`src/rtl/pc_pkg.sv`:
```
// rtl/pc_pkg.sv - shared states and defaults for the fetch-stage PC generator
package pc_pkg;

    typedef enum logic [1:0] {
        BOOT = 2'd0,
        RUN  = 2'd1,
        HALT = 2'd2
    } pc_state_e;

    localparam int          XLEN_DEFAULT      = 32;
    localparam logic [31:0] RESET_VEC_DEFAULT = 32'h0000_1000;
    localparam logic [31:0] TRAP_VEC_DEFAULT  = 32'h0000_0100;

    // Low address bits that must be zero for a legal instruction address
    localparam logic [1:0]  ALIGN_MASK        = 2'b11;

endpackage

```
`src/rtl/pc_ras.sv`:
```
// rtl/pc_ras.sv - circular return-address stack, oldest entry overwritten when full
module pc_ras #(
    parameter int XLEN      = 32,
    parameter int RAS_DEPTH = 4
) (
    input  logic            clk,
    input  logic            reset,
    input  logic            push_i,
    input  logic            pop_i,
    input  logic [XLEN-1:0] data_i,
    output logic [XLEN-1:0] top_o,
    output logic            valid_o
);

    localparam int PW = $clog2(RAS_DEPTH);
    localparam int CW = $clog2(RAS_DEPTH + 1);

    logic [XLEN-1:0] mem_q [RAS_DEPTH];
    logic [XLEN-1:0] mem_d [RAS_DEPTH];
    logic [PW-1:0]   top_q, top_d;
    logic [CW-1:0]   count_q, count_d;
    logic [PW-1:0]   top_inc;
    logic            do_pop;

    assign top_inc = top_q + PW'(1);
    assign do_pop  = pop_i && (count_q != '0);
    assign top_o   = mem_q[top_q];
    assign valid_o = (count_q != '0);

    always_comb begin
        mem_d   = mem_q;
        top_d   = top_q;
        count_d = count_q;
        if (push_i && do_pop) begin
            // Return consumed and a new call made: replace the top in place
            mem_d[top_q] = data_i;
        end else if (push_i) begin
            mem_d[top_inc] = data_i;
            top_d          = top_inc;
            if (count_q != CW'(RAS_DEPTH)) begin
                count_d = count_q + CW'(1);
            end
        end else if (do_pop) begin
            top_d   = top_q - PW'(1);
            count_d = count_q - CW'(1);
        end
    end

    always_ff @(posedge clk or posedge reset) begin
        if (reset) begin
            for (int i = 0; i < RAS_DEPTH; i++) begin
                mem_q[i] <= '0;
            end
            top_q   <= '0;
            count_q <= '0;
        end else begin
            mem_q   <= mem_d;
            top_q   <= top_d;
            count_q <= count_d;
        end
    end

endmodule

```
`src/rtl/pc_gen.sv`:
```
// rtl/pc_gen.sv - fetch PC generator with halt, redirect/trap priority; PC_RAS_EN adds return prediction
module pc_gen
    import pc_pkg::*;
#(
    parameter int            XLEN      = XLEN_DEFAULT,
    parameter logic [XLEN-1:0] RESET_VEC = XLEN'(RESET_VEC_DEFAULT),
    parameter logic [XLEN-1:0] TRAP_VEC  = XLEN'(TRAP_VEC_DEFAULT),
    parameter int            RAS_DEPTH = 4
) (
    input  logic            clk,
    input  logic            reset,
    input  logic            fetch_ready_i,
    input  logic            halt_i,
    input  logic            redirect_i,
    input  logic [XLEN-1:0] redirect_target_i,
    input  logic            trap_i,
    input  logic            call_i,
    input  logic            ret_i,
    output logic [XLEN-1:0] pc_o,
    output logic            pc_valid_o,
    output logic [XLEN-1:0] pc_plus4_o,
    output logic            misalign_o,
    output logic            ras_valid_o,
    output logic [1:0]      state_o
);

    pc_state_e       state_q, state_d;
    logic [XLEN-1:0] pc_q, pc_d;
    logic            misalign_q, misalign_d;
    logic            accept;
    logic            ras_push, ras_pop;
    logic            ras_valid;
    logic [XLEN-1:0] ras_top;

    assign pc_o        = pc_q;
    assign pc_valid_o  = (state_q == RUN);
    assign pc_plus4_o  = pc_q + XLEN'(4);
    assign misalign_o  = misalign_q;
    assign state_o     = state_q;
    assign ras_valid_o = ras_valid;
    assign accept      = pc_valid_o && fetch_ready_i;

    always_comb begin
        state_d    = state_q;
        pc_d       = pc_q;
        misalign_d = 1'b0;
        ras_push   = 1'b0;
        ras_pop    = 1'b0;
        if (state_q == BOOT) begin
            // RESET_VEC is already in pc_q and becomes the first fetch
            state_d = RUN;
        end else if (trap_i) begin
            pc_d    = TRAP_VEC;
            state_d = RUN;
        end else if (redirect_i) begin
            state_d = RUN;
            if ((redirect_target_i[1:0] & ALIGN_MASK) != 2'b00) begin
                pc_d       = TRAP_VEC;
                misalign_d = 1'b1;
            end else begin
                pc_d = redirect_target_i;
            end
        end else if (state_q == RUN) begin
            if (accept) begin
                ras_push = call_i;
                if (ret_i && ras_valid) begin
                    ras_pop = 1'b1;
                    pc_d    = ras_top;
                end else begin
                    pc_d = pc_plus4_o;
                end
            end
            if (halt_i) begin
                state_d = HALT;
            end
        end else if (!halt_i) begin
            state_d = RUN;
        end
    end

    always_ff @(posedge clk or posedge reset) begin
        if (reset) begin
            state_q    <= BOOT;
            pc_q       <= RESET_VEC;
            misalign_q <= 1'b0;
        end else begin
            state_q    <= state_d;
            pc_q       <= pc_d;
            misalign_q <= misalign_d;
        end
    end

`ifdef PC_RAS_EN
    pc_ras #(
        .XLEN      (XLEN),
        .RAS_DEPTH (RAS_DEPTH)
    ) u_ras (
        .clk     (clk),
        .reset   (reset),
        .push_i  (ras_push),
        .pop_i   (ras_pop),
        .data_i  (pc_plus4_o),
        .top_o   (ras_top),
        .valid_o (ras_valid)
    );
`else
    localparam int unused_ras_depth = RAS_DEPTH;
    logic unused_ras;
    assign ras_valid  = 1'b0;
    assign ras_top    = '0;
    assign unused_ras = ^{ras_push, ras_pop, ret_i};
`endif

endmodule

```
`config.mk`:
```
export PLATFORM = asap7
export DESIGN_NAME = pc_gen
export DESIGN_NICKNAME = d
export VERILOG_FILES = /design/src/rtl/pc_pkg.sv /design/src/rtl/pc_ras.sv /design/src/rtl/pc_gen.sv
export SDC_FILE = /design/constraint.sdc
export NUM_CORES = 1
export LEC_CHECK = 0
export BUFFER_PORTS_ARGS = -buffer_cell BUFx2_ASAP7_75t_R
export CAP_MARGIN = 20
export CORE_UTILIZATION = 51
export CORNER = BC
export CTS_CLUSTER_DIAMETER = 20
export DETAILED_ROUTE_END_ITERATION = 10
export PLACE_DENSITY = 0.82
export REMOVE_ABC_BUFFERS = 1
export SYNTH_ARGS = -nofsm -noshare
export SYNTH_HDL_FRONTEND = slang
export SYNTH_SLANG_ARGS = --single-unit
```
`constraint.sdc`:
```
# times in ps, capacitances in fF
create_clock -name clk -period 300 [get_ports clk]
set_input_delay 30 -clock clk [delete_from_list [all_inputs] [get_ports clk]]
set_output_delay 30 -clock clk [all_outputs]
set_load 1 [all_outputs]
```
# Word-level counts from Yosys, hierarchy flattened
# Cells that the tools add are included.
# classes
reduce_logical	7
n_eq_ne	3
bitwise_logic	1
mux	15
n_addsub	1
# op_table
operator	n
$mux 32	5
$add 32x3->32 const B	1
$mux 2	6
$reduce_bool 3->1	2
$ne 5x1->1 const B	1
$ne 5x4->1 const B	1
$mux 1	4
$reduce_and 3->1	1
$eq 2x1->1 const B	1
$logic_not 2->1	1
$reduce_and 2->1	1
$reduce_bool 2->1	1
$logic_and 1x1->1	1
$not 1->1	1
# totals
wordCells	30
input_bits	40
ff_bits	35
out_inout_bits	69

# Depth between registers and ports, before layout
# Gate-level depths: netlist (run 1).
# logic_depth
ltp_word	6
ltp_mapped	7
depth_no_buf	5

# Least setup slack after synthesis (run 1)
# Ideal clock, no wire load.
# synth_timing
path_kind	reg2out
start	register pc_q[2], in the netlist pc_o[2]
end	output pc_plus4_o[25]
n_path_buf	2
t_required_ps	270.0
path_stages_with_launch	7
setup_slack_ps	74.5
arrival_time_ps	195.5
path_cell_list	DFFASRHQNx1 OR5x1 BUFx6f OR3x2 BUFx6f NOR3x1 XNOR2x2
# synth_via
elab_chain_cells	1
# synth_lines
item	line	rtl
start: declaration	pc_gen.sv:28	logic [XLEN-1:0] pc_q, pc_d;
start signal: assignment	pc_gen.sv:88	pc_q <= pc_d;
$add 32x3->32	pc_gen.sv:37	assign pc_plus4_o = pc_q + XLEN'(4);
end: declaration	pc_gen.sv:21	output logic [XLEN-1:0] pc_plus4_o,
# No other way between the ends.

# Final worst setup path (run 1)
# layout_timing
start	register pc_q[13], in the netlist pc_o[13]
end	output pc_plus4_o[30]
# Same word-level chain as after synthesis.

==> impl_metrics.yaml, run 1 <==
cts:
  root_buffer: "BUFx2"
  clock_path_buffers: 2
  numCtsBuffers: 5
  clk_pin_slew_ps: 24
  clk_latency_ps: 38
  cts_tree: "built"
  clock-sinks: 33
  cts-htree-levels: 2
die:
  num_rows: 31
  core_area_sq_um: 70.5
  io_pins: 109
  die_w_um: 10.5
  die_area_sq_um: 110
  die_y_um: 10.5
  start_util: 0.522
critical_path:
  critPathLaunchType: "flop"
  critPathMaxFanout: 14
  critical_path_class: "reg2out"
  crit_arrival_ps: 263
  r2r-start: "pc_o[13]$_DFFE_PP0P_"
  endpoint_kind: "primary output"
  startpoint: "pc_o[13]$_DFFE_PP0P_"
  cp.required_ps: 270
global_routing:
  grt_pass1_wl_mm: 1.42
  grt-ovfl-total: 0
  grt_pass1_vias: 3114
  grt_max_degree: 37
  track_usage: 0.0998
power_and_ir_drop:
  power_density_nw_per_um2: 7010
  p_leak_nw: 25.3
  ir_drop_uv: 1850
drt:
  drt_wl_total_um: 925
  vias_per_cell: 7.14
  wl_m2_um: 300
  wl_m3_um: 458
  topRoutingLayerUsed: "M5"
  initialDrtViolationCount: 104
  wl_per_cell_um: 1.98
  vias: 3335
  drc_errors: 0
  dr_wl_m4_um: 104
  drt_pass1_iterations: 4
  final_antenna_net_count: 0
sta:
  rsz0062_at_grt: "false"
  hold_slack_ps: 5.32
  slew_viol_final: 0
  worstMarginPinSlew_ps: 132
  fin_skew_ps: 3.45
  setup_viol: 0
  fin_tns_setup_ps: 0
  slew_headroom: 0.586
  fin_crit_sh: 0.976
  max_freq_ghz: 3.41
  finalHoldViolCount: 0
  period_needed_ps: 293
synthesis:
  synth_compound_area_frac: 0.276
  yosys_warnings: 1
  yosys.area_share.simple: 0.183
  synthAdderAreaFrac: 0
  synth_cells: 276
  synth_seq_area_share: 0.340
  synth_comb_area_leader: "compound AO/OA/AOI/OAI gates"
  synth_cell_types: 37
  synthArstFlopShare: 1.00
  syn-cell-area_sq_um: 36.8
  avgSynthCellArea_sq_um: 0.133
  synth_xor_area_frac: 0.101
  synth-seq-cells: 33
  synth_ff_type: "DFFASRHQNx1"
place:
  numPortBuffers: 101
  dp_hpwl_um: 686
  placed_cells: 456
  place_congestion: 0.573
final_layout:
  diodes: 0
  layout.area.seq_sq_um: 12.5
  utilization: 0.666
  nFillCells: 413
  area_growth_pct: 27.6
  final-instance-count-excl-fill: 467
  fin_nets: 444
  multi_input_area_sq_um: 20.6
  drive_gt1_frac: 0.435
  final_common_cell: "BUFx2"
  mostFrequentLayoutCells: "BUFx2 (108), INVx1 (39), DFFASRHQNx1 (33), TIEHIx1 (33), AO32x1 (21)"
worst_hold_path:
  hold_class: "in2reg"
  hold_start: "redirect_i"
flow_run:
  max_cap_viol_count: 0
outcome:
  status: "completed"
-- power breakdown --
group	switching (mW)	internal (mW)
clock network	0.0591	0.0434
registers	0.0103	0.112
logic	0.0498	0.0542
total	0.119	0.210
-- layer usage --
layer | GRT usage | vias up
M1 | - | 1199
M2 | 0.204 | 1768
M3 | 0.208 | 293
M4 | 0.0305 | 75
M5 | 0.0447 | 0
M6 | 0 | 0
M7 | 0 | -
-- critical path, stage by stage (launching register included) --
cell         delay (ps)
DFFASRHQNx1          55
OR5x1                46
OR3x4                49
NOR3x1               25
XNOR2x2              29
BUFx2                14
-- registers in the layout (all words and copies together) (netlist names) --
signal	cells
pc_o	30
misalign_o	1
state_o	2
-- cells by family after synthesis --
logic type             Yosys count
AO/OA/AOI/OAI                   90
XOR/XNOR                        23
buffers and inverters           62
flip-flops                      33
other                            2
AND/OR/NAND/NOR                 66
-- cells in the mapped netlist, types with 2 or more instances --
cell	number	area [sq um]
OAI21x1	8	0.933
AO22x1	14	1.84
OR2x2	5	0.437
AND3x1	2	0.175
DFFASRHQNx1	33	12.5
AND2x2	10	0.875
AND4x1	2	0.204
AO32x1	21	2.45
OR5x1	4	0.467
AO21x1	19	1.66
BUFx6f	3	0.437
OR3x1	14	1.22
NAND2x1	2	0.175
OR4x1	6	0.612
INVx1	39	1.71
NOR2x1	10	0.875
AND5x1	2	0.233
AOI21x1	2	0.233
OA21x2	16	1.63
NOR3x1	5	0.802
XNOR2x2	20	3.21
XNOR2x1	2	0.350
BUFx2	19	1.39
AO221x1	5	0.729
-- final timing paths --
check,end,slack (ps),cells past startpoint
max,pc_plus4_o[30],7,5
min reg2reg,state_o[0]$_DFFE_PP0P_,48,1
max in group asynchronous,pc_o[15]$_DFFE_PP0P_,218,3
min in group asynchronous,misalign_o$_DFF_PP0_,16,2
min,misalign_o$_DFF_PP0_,5,2
max reg2reg,pc_o[30]$_DFFE_PP0P_,67,5
-- area by class of cell --
| cell class | instances | area share |
|---|---|---|
| clock buffers | 7 | 0.0130 |
| inverters | 39 | 0.0363 |
| well taps | 62 | 0.0385 |
| tie cells | 38 | 0.0354 |
| repair buffers | 108 | 0.169 |
| flip-flops and latches | 33 | 0.266 |
| multi-input cells | 179 | 0.439 |
| clock inverters | 1 | 0.00155 |
-- per-stage QoR --
step | instance area, sq um | power (mW) | setup WS [ps]
floorplan | 36.5 | 0.188 | 45.3
global placement | 46.0 | 0.226 | 51.8
detailed placement | 46.0 | 0.227 | 49.9
CTS | 46.8 | 0.328 | 4.60
global route | 47.0 | 0.340 | 1.37
finish | 47.0 | 0.329 | 7.14
-- repair_timing --
item	4_1_cts	5_1_grt
endpoints found under the hold margin	1	0
setup buffers	0	2
hold buffers	1	0
resized for setup	0	1
setup endpoints to repair	0	3
Note: power is estimated with default switching activity, not from simulation.
==> run 2, diff against run 1 <==
--- a/config.mk
+++ b/config.mk
@@ -5,13 +5,15 @@
 export SDC_FILE = /design/constraint.sdc
 export NUM_CORES = 1
 export LEC_CHECK = 0
+export ABC_AREA = 1
 export BUFFER_PORTS_ARGS = -buffer_cell BUFx2_ASAP7_75t_R
 export CAP_MARGIN = 20
-export CORE_UTILIZATION = 51
+export CORE_ASPECT_RATIO = 0.5
+export CORE_UTILIZATION = 53
 export CORNER = BC
 export CTS_CLUSTER_DIAMETER = 20
 export DETAILED_ROUTE_END_ITERATION = 10
-export PLACE_DENSITY = 0.82
+export PLACE_DENSITY = 0.83
 export REMOVE_ABC_BUFFERS = 1
 export SYNTH_ARGS = -nofsm -noshare
 export SYNTH_HDL_FRONTEND = slang
==> impl_metrics.yaml, run 2 <==
final_layout:
  fin_nets: 528
  utilization: 0.680
  design_area_sq_um: 53.8
  diodes: 0
  multi_input_area_sq_um: 27.0
  layout.area.seq_sq_um: 12.5
  drive_gt1_frac: 0.370
  final_common_cell: "BUFx2"
  nFillCells: 470
  mostFrequentLayoutCells: "BUFx2 (107), NOR2x1 (56), INVx1 (46)"
  area_growth_pct: 23.5
  largest_register_ffs: 30
power_and_ir_drop:
  ir_drop_uv: 3580
  p_leak_nw: 28.5
  power.total_mw: 0.481
  power_density_nw_per_um2: 8940
drt:
  drt_wl_total_um: 989
  dr_wl_m4_um: 119
  wl_m2_um: 373
  drc_errors: 0
  wl_per_cell_um: 1.85
  drt_pass1_iterations: 2
  vias_per_cell: 6.57
  final_antenna_net_count: 0
  vias: 3516
  initialDrtViolationCount: 54
  wl_m3_um: 425
synthesis:
  synth_cell_types: 36
  synth_compound_area_frac: 0.213
  synth_xor_area_frac: 0.0556
  synth_common_cells: "NOR2x1 (56), INVx1 (46), AOI21x1 (35)"
  syn-cell-area_sq_um: 43.6
  synth_seq_area_share: 0.287
  synthAdderAreaFrac: 0
  netlist.area_leader.share: 0.287
  synth_comb_area_leader: "simple AND/OR/NAND/NOR gates"
  synth_ff_type: "DFFASRHQNx1"
  synthTopCellsByArea: "DFFASRHQNx1 (29%), NOR2x1 (11%), AOI21x1 (9.4%), NAND2x1 (6.8%), NAND3x1 (5.2%)"
  yosysMostFrequentCell: "NOR2x1"
  synth-seq-cells: 33
  synthArstFlopShare: 1.00
  synth_cells: 353
  yosys.area_share.simple: 0.352
  avgSynthCellArea_sq_um: 0.123
  yosys.area.top_type: "DFFASRHQNx1"
  yosys_warnings: 1
sta:
  setup_ws_ps: 11.3
  max_freq_ghz: 3.46
  finalHoldViolCount: 0
  rsz0062_at_grt: "false"
  period_needed_ps: 289
  fin_tns_setup_ps: 0
  worstMarginPinSlew_ps: 129
  fin_crit_sh: 0.962
  slew_viol_final: 0
  slew_headroom: 0.595
  fin_skew_ps: 3.23
  setup_viol: 0
critical_path:
  r2r_cells: 5
  crit_chain: "NOR2x2 > NAND2x2 > INVx1 > NAND2x1 > NOR2x1 > INVx1 > OR2x2 > AND2x2 > BUFx2"
  slowest_delay_ps: 62
  slowest_stage: "DFFASRHQNx1"
  critPathLaunchType: "flop"
  crit_top_cell: "INVx1"
  reg2reg_to: "pc_o[8]$_DFFE_PP0P_"
  crit_arrival_ps: 259
  critPathTopFamily: "simple AND/OR/NAND/NOR gates"
  critical_path_class: "reg2out"
  reg2reg_setup_slack_ps: 69
  critPathBufInv: 3
  crit_cells: 9
  setup.worst_path.end: "pc_plus4_o[26]"
  r2r-start: "state_o[0]$_DFFE_PP0P_"
  endpoint_kind: "primary output"
  cp.required_ps: 270
  critPathMaxFanout: 6
  startpoint: "pc_o[2]$_DFFE_PP0P_"
cts:
  root_buffer: "BUFx4"
  numCtsBuffers: 5
  cts-htree-levels: 2
  clk_pin_slew_ps: 19
  clock_path_buffers: 2
  cts_tree: "built"
  clk_latency_ps: 43
  clock-sinks: 33
  postCtsSetupBuffers: 0
global_routing:
  grt-ovfl-total: 0
  grt_pass1_vias: 3344
  grt_pass1_wl_mm: 1.54
  grt_max_degree: 28
  track_usage: 0.0996
die:
  die_area_sq_um: 125
  start_util: 0.550
  die_w_um: 14.8
  die_y_um: 8.41
  core_area_sq_um: 79.1
  num_rows: 23
  io_pins: 109
place:
  place_congestion: 0.538
  dp_hpwl_um: 792
  dpl_cell_area_sq_um: 52.5
  numPortBuffers: 101
  dp_slack_ps: 62.1
flow_run:
  max_cap_viol_count: 0
outcome:
  status: "completed"
worst_hold_path:
  hold_path_depth: 3
  hold_class: "in2reg"
==> run 2: routing by layer <==
metal / share of wire / vias to the layer above / track usage
M7: 0 / - / 0
M1: - / 1346 / -
M4: 0.12 / 68 / 0.0417
M5: 0.072 / 0 / 0.0451
M6: 0 / 0 / 0
M3: 0.43 / 224 / 0.184
M2: 0.38 / 1878 / 0.221
==> run 2: tightest hold or removal path, delay by kind of cell <==
kind	cells	cell delay [ps]
compound gates	2	15
buf+inv	1	11
==> run 2: kinds of logic (layout without fill, tap and decap cells) <==
group	Yosys count	in the layout
XOR/XNOR	15	15
buffers and inverters	67	167
other	2	38
flip-flops	33	33
AO/OA/AOI/OAI	80	80
AND/OR/NAND/NOR	156	156
==> run 2: worst min-delay path by stage <==
stage / from / endpoint / slack, ps
final: redirect_target_i[25] / pc_o[25]$_DFFE_PP0P_ / 1
after CTS: redirect_target_i[18] / pc_o[18]$_DFFE_PP0P_ / 0.4
after detailed placement: state_o[1]$_DFFE_PP0P_ / state_o[0]$_DFFE_PP0P_ / 45
after floorplan: redirect_i / pc_o[24]$_DFFE_PP0P_ / 31
after global routing: redirect_target_i[27] / pc_o[27]$_DFFE_PP0P_ / 0.5
after global placement: state_o[1]$_DFFE_PP0P_ / state_o[0]$_DFFE_PP0P_ / 44
==> run 2: timing repair <==
item                                   4_1_cts  5_1_grt
endpoints found under the hold margin        4        2
hold buffers                                 4        2
resized for setup                            0        0
==> run 2: power by group <==
part,switching (mW),internal [mW]
Combinational,0.0952,0.0871
Sequential,0.0290,0.138
Clock,0.0656,0.0658
Total,0.190,0.291
==> run 2: final cells by class <==
class | count | area share
multi-input combinational | 251 | 0.502
sequential | 33 | 0.233
timing repair buffer | 109 | 0.149
inverter | 50 | 0.0436
tie | 38 | 0.0309
tap | 46 | 0.0249
clock buffer | 6 | 0.0138
clock inverter | 2 | 0.00271
==> run 2: stage by stage <==
stage                     hold slack, ps  instances
after global routing               0.492        535
after global placement              44.1        521
final                               1.03        535
after floorplan                     30.9        372
after CTS                          0.393        533
after detailed placement            44.5        521
==> run 3, diff against run 2 <==
--- a/config.mk
+++ b/config.mk
@@ -5,15 +5,15 @@
 export SDC_FILE = /design/constraint.sdc
 export NUM_CORES = 1
 export LEC_CHECK = 0
-export ABC_AREA = 1
+export ABC_AREA = 0
 export BUFFER_PORTS_ARGS = -buffer_cell BUFx2_ASAP7_75t_R
 export CAP_MARGIN = 20
 export CORE_ASPECT_RATIO = 0.5
-export CORE_UTILIZATION = 53
+export CORE_UTILIZATION = 51
 export CORNER = BC
 export CTS_CLUSTER_DIAMETER = 20
 export DETAILED_ROUTE_END_ITERATION = 10
-export PLACE_DENSITY = 0.83
+export PLACE_DENSITY = 0.82
 export REMOVE_ABC_BUFFERS = 1
 export SYNTH_ARGS = -nofsm -noshare
 export SYNTH_HDL_FRONTEND = slang
==> impl_metrics.yaml, run 3 (synthesis results as in run 1) <==
die:
  num_rows: 21
  io_pins: 109
  die_area_sq_um: 112
  start_util: 0.542
  core_area_sq_um: 68.0
  die_w_um: 14.0
  die_y_um: 8.01
sta:
  period_needed_ps: 295
  slew_headroom: 0.580
  fin_tns_setup_ps: 0
  rsz0062_at_grt: "false"
  fin_skew_ps: 2.23
  setup_viol: 0
  slew_viol_final: 0
  finalHoldViolCount: 0
  hold_slack_ps: 4.15
  max_freq_ghz: 3.39
  worstMarginPinSlew_ps: 134
  fin_crit_sh: 0.984
power_and_ir_drop:
  ir_drop_uv: 2990
  pwr-share-seq: 0.360
  pwr-share-clk: 0.333
  p_int_mw: 0.227
  comb_power_share: 0.307
  p_switching_mw: 0.115
  p_sw_frac: 0.337
  p_leak_nw: 25.6
  power_density_nw_per_um2: 7350
drt:
  drc_errors: 0
  wl_m2_um: 311
  vias: 3338
  vias_per_cell: 7.45
  drt_wl_total_um: 926
  dr_wl_m4_um: 107
  wl_m3_um: 447
  wl_per_cell_um: 2.07
  drt_pass1_iterations: 4
  initialDrtViolationCount: 85
  final_antenna_net_count: 0
worst_hold_path:
  hold_class: "in2reg"
  hold_path_depth: 2
critical_path:
  crit_arrival_ps: 265
  crit_chain: "OR5x1 > OR3x4 > OR4x1 > XNOR2x1 > BUFx2"
  r2r_cells: 6
  critPathLaunchType: "flop"
  slowest_delay_ps: 54
  endpoint_kind: "primary output"
  critPathMaxFanout: 14
  critical_path_class: "reg2out"
  cp.required_ps: 270
  slowest_stage: "DFFASRHQNx1"
cts:
  cts-htree-levels: 2
  cts_tree: "built"
  clock-sinks: 33
  root_buffer: "BUFx4"
  clk_latency_ps: 41
  clock_path_buffers: 2
  numCtsBuffers: 5
  clk_pin_slew_ps: 15
global_routing:
  grt_pass1_wl_mm: 1.48
  track_usage: 0.100
  grt_max_degree: 37
  grt-ovfl-total: 0
  grt_pass1_vias: 3176
place:
  place_congestion: 0.572
  numPortBuffers: 101
  dp_hpwl_um: 702
final_layout:
  area_growth_pct: 26.6
  largest_register_ffs: 30
  final_common_cell: "BUFx2"
  mostFrequentLayoutCells: "BUFx2 (103), INVx1 (39), DFFASRHQNx1 (33), TIEHIx1 (33), AO32x1 (21)"
  fin_nets: 446
  diodes: 0
  drive_gt1_frac: 0.436
flow_run:
  max_cap_viol_count: 0
outcome:
  status: "completed"
[run 3: layout make-up]
class                   count  area, sq um
clock buffers               7        0.758
repair buffers            110         8.14
tie cells                  38         1.66
fillers                   382         21.3
inverters                  39         1.71
multi-input cells         179         20.6
flip-flops and latches     33         12.5
well taps                  42         1.22
[run 3: final timing paths]
path	end	startpoint	slack, ps
min	misalign_o$_DFF_PP0_	redirect_i	4
max reg2reg	pc_o[18]$_DFFE_PP0P_	pc_o[3]$_DFFE_PP0P_	65
min in group asynchronous	pc_o[2]$_DFFE_PP0P_	reset	14
max in group asynchronous	pc_o[24]$_DFFE_PP0P_	reset	221
min reg2reg	state_o[0]$_DFFE_PP0P_	state_o[0]$_DFFE_PP0P_	49
max	pc_plus4_o[31]	pc_o[10]$_DFFE_PP0P_	5
[run 3: layer usage]
metal / vias up / track usage / part of all wire
M7: - / 0 / 0
M6: 0 / 0 / 0
M5: 0 / 0.0421 / 0.064
M4: 84 / 0.0311 / 0.12
M3: 294 / 0.202 / 0.48
M2: 1759 / 0.214 / 0.34
M1: 1201 / - / -
[run 3: power groups by stage]
stage | combinational, mW | sequential, mW | clock [mW]
after floorplan | 0.0634 | 0.125 | 0
after global placement | 0.0996 | 0.126 | 0
after detailed placement | 0.101 | 0.126 | 0
after CTS | 0.101 | 0.124 | 0.115
after global routing | 0.110 | 0.124 | 0.119
final | 0.105 | 0.123 | 0.114
[run 3: repair_timing]
item	in CTS	in global routing
setup buffers	0	4
setup endpoints to repair	0	3
gates resized for setup	0	1
hold endpoints to repair	1	0
hold buffers	1	0
[run 3: worst max-delay path: cells and delay by family (launching register included)]
family | cells | cell delay, ps
xor+xnor | 1 | 19
buf+inv | 1 | 16
flops | 1 | 54
simple gates | 3 | 130
[run 3: per-stage QoR]
stage	cell area, sq um	std cells	util	setup WS, ps	power (mW)
detailed placement	45.4	436	0.668	48.0	0.227
global placement	45.4	436	0.668	50.3	0.226
CTS	46.3	444	0.681	3.42	0.340
finish	46.6	448	0.686	4.77	0.343
floorplan	36.5	289	-	45.3	0.188
global route	46.6	448	0.686	1.61	0.353
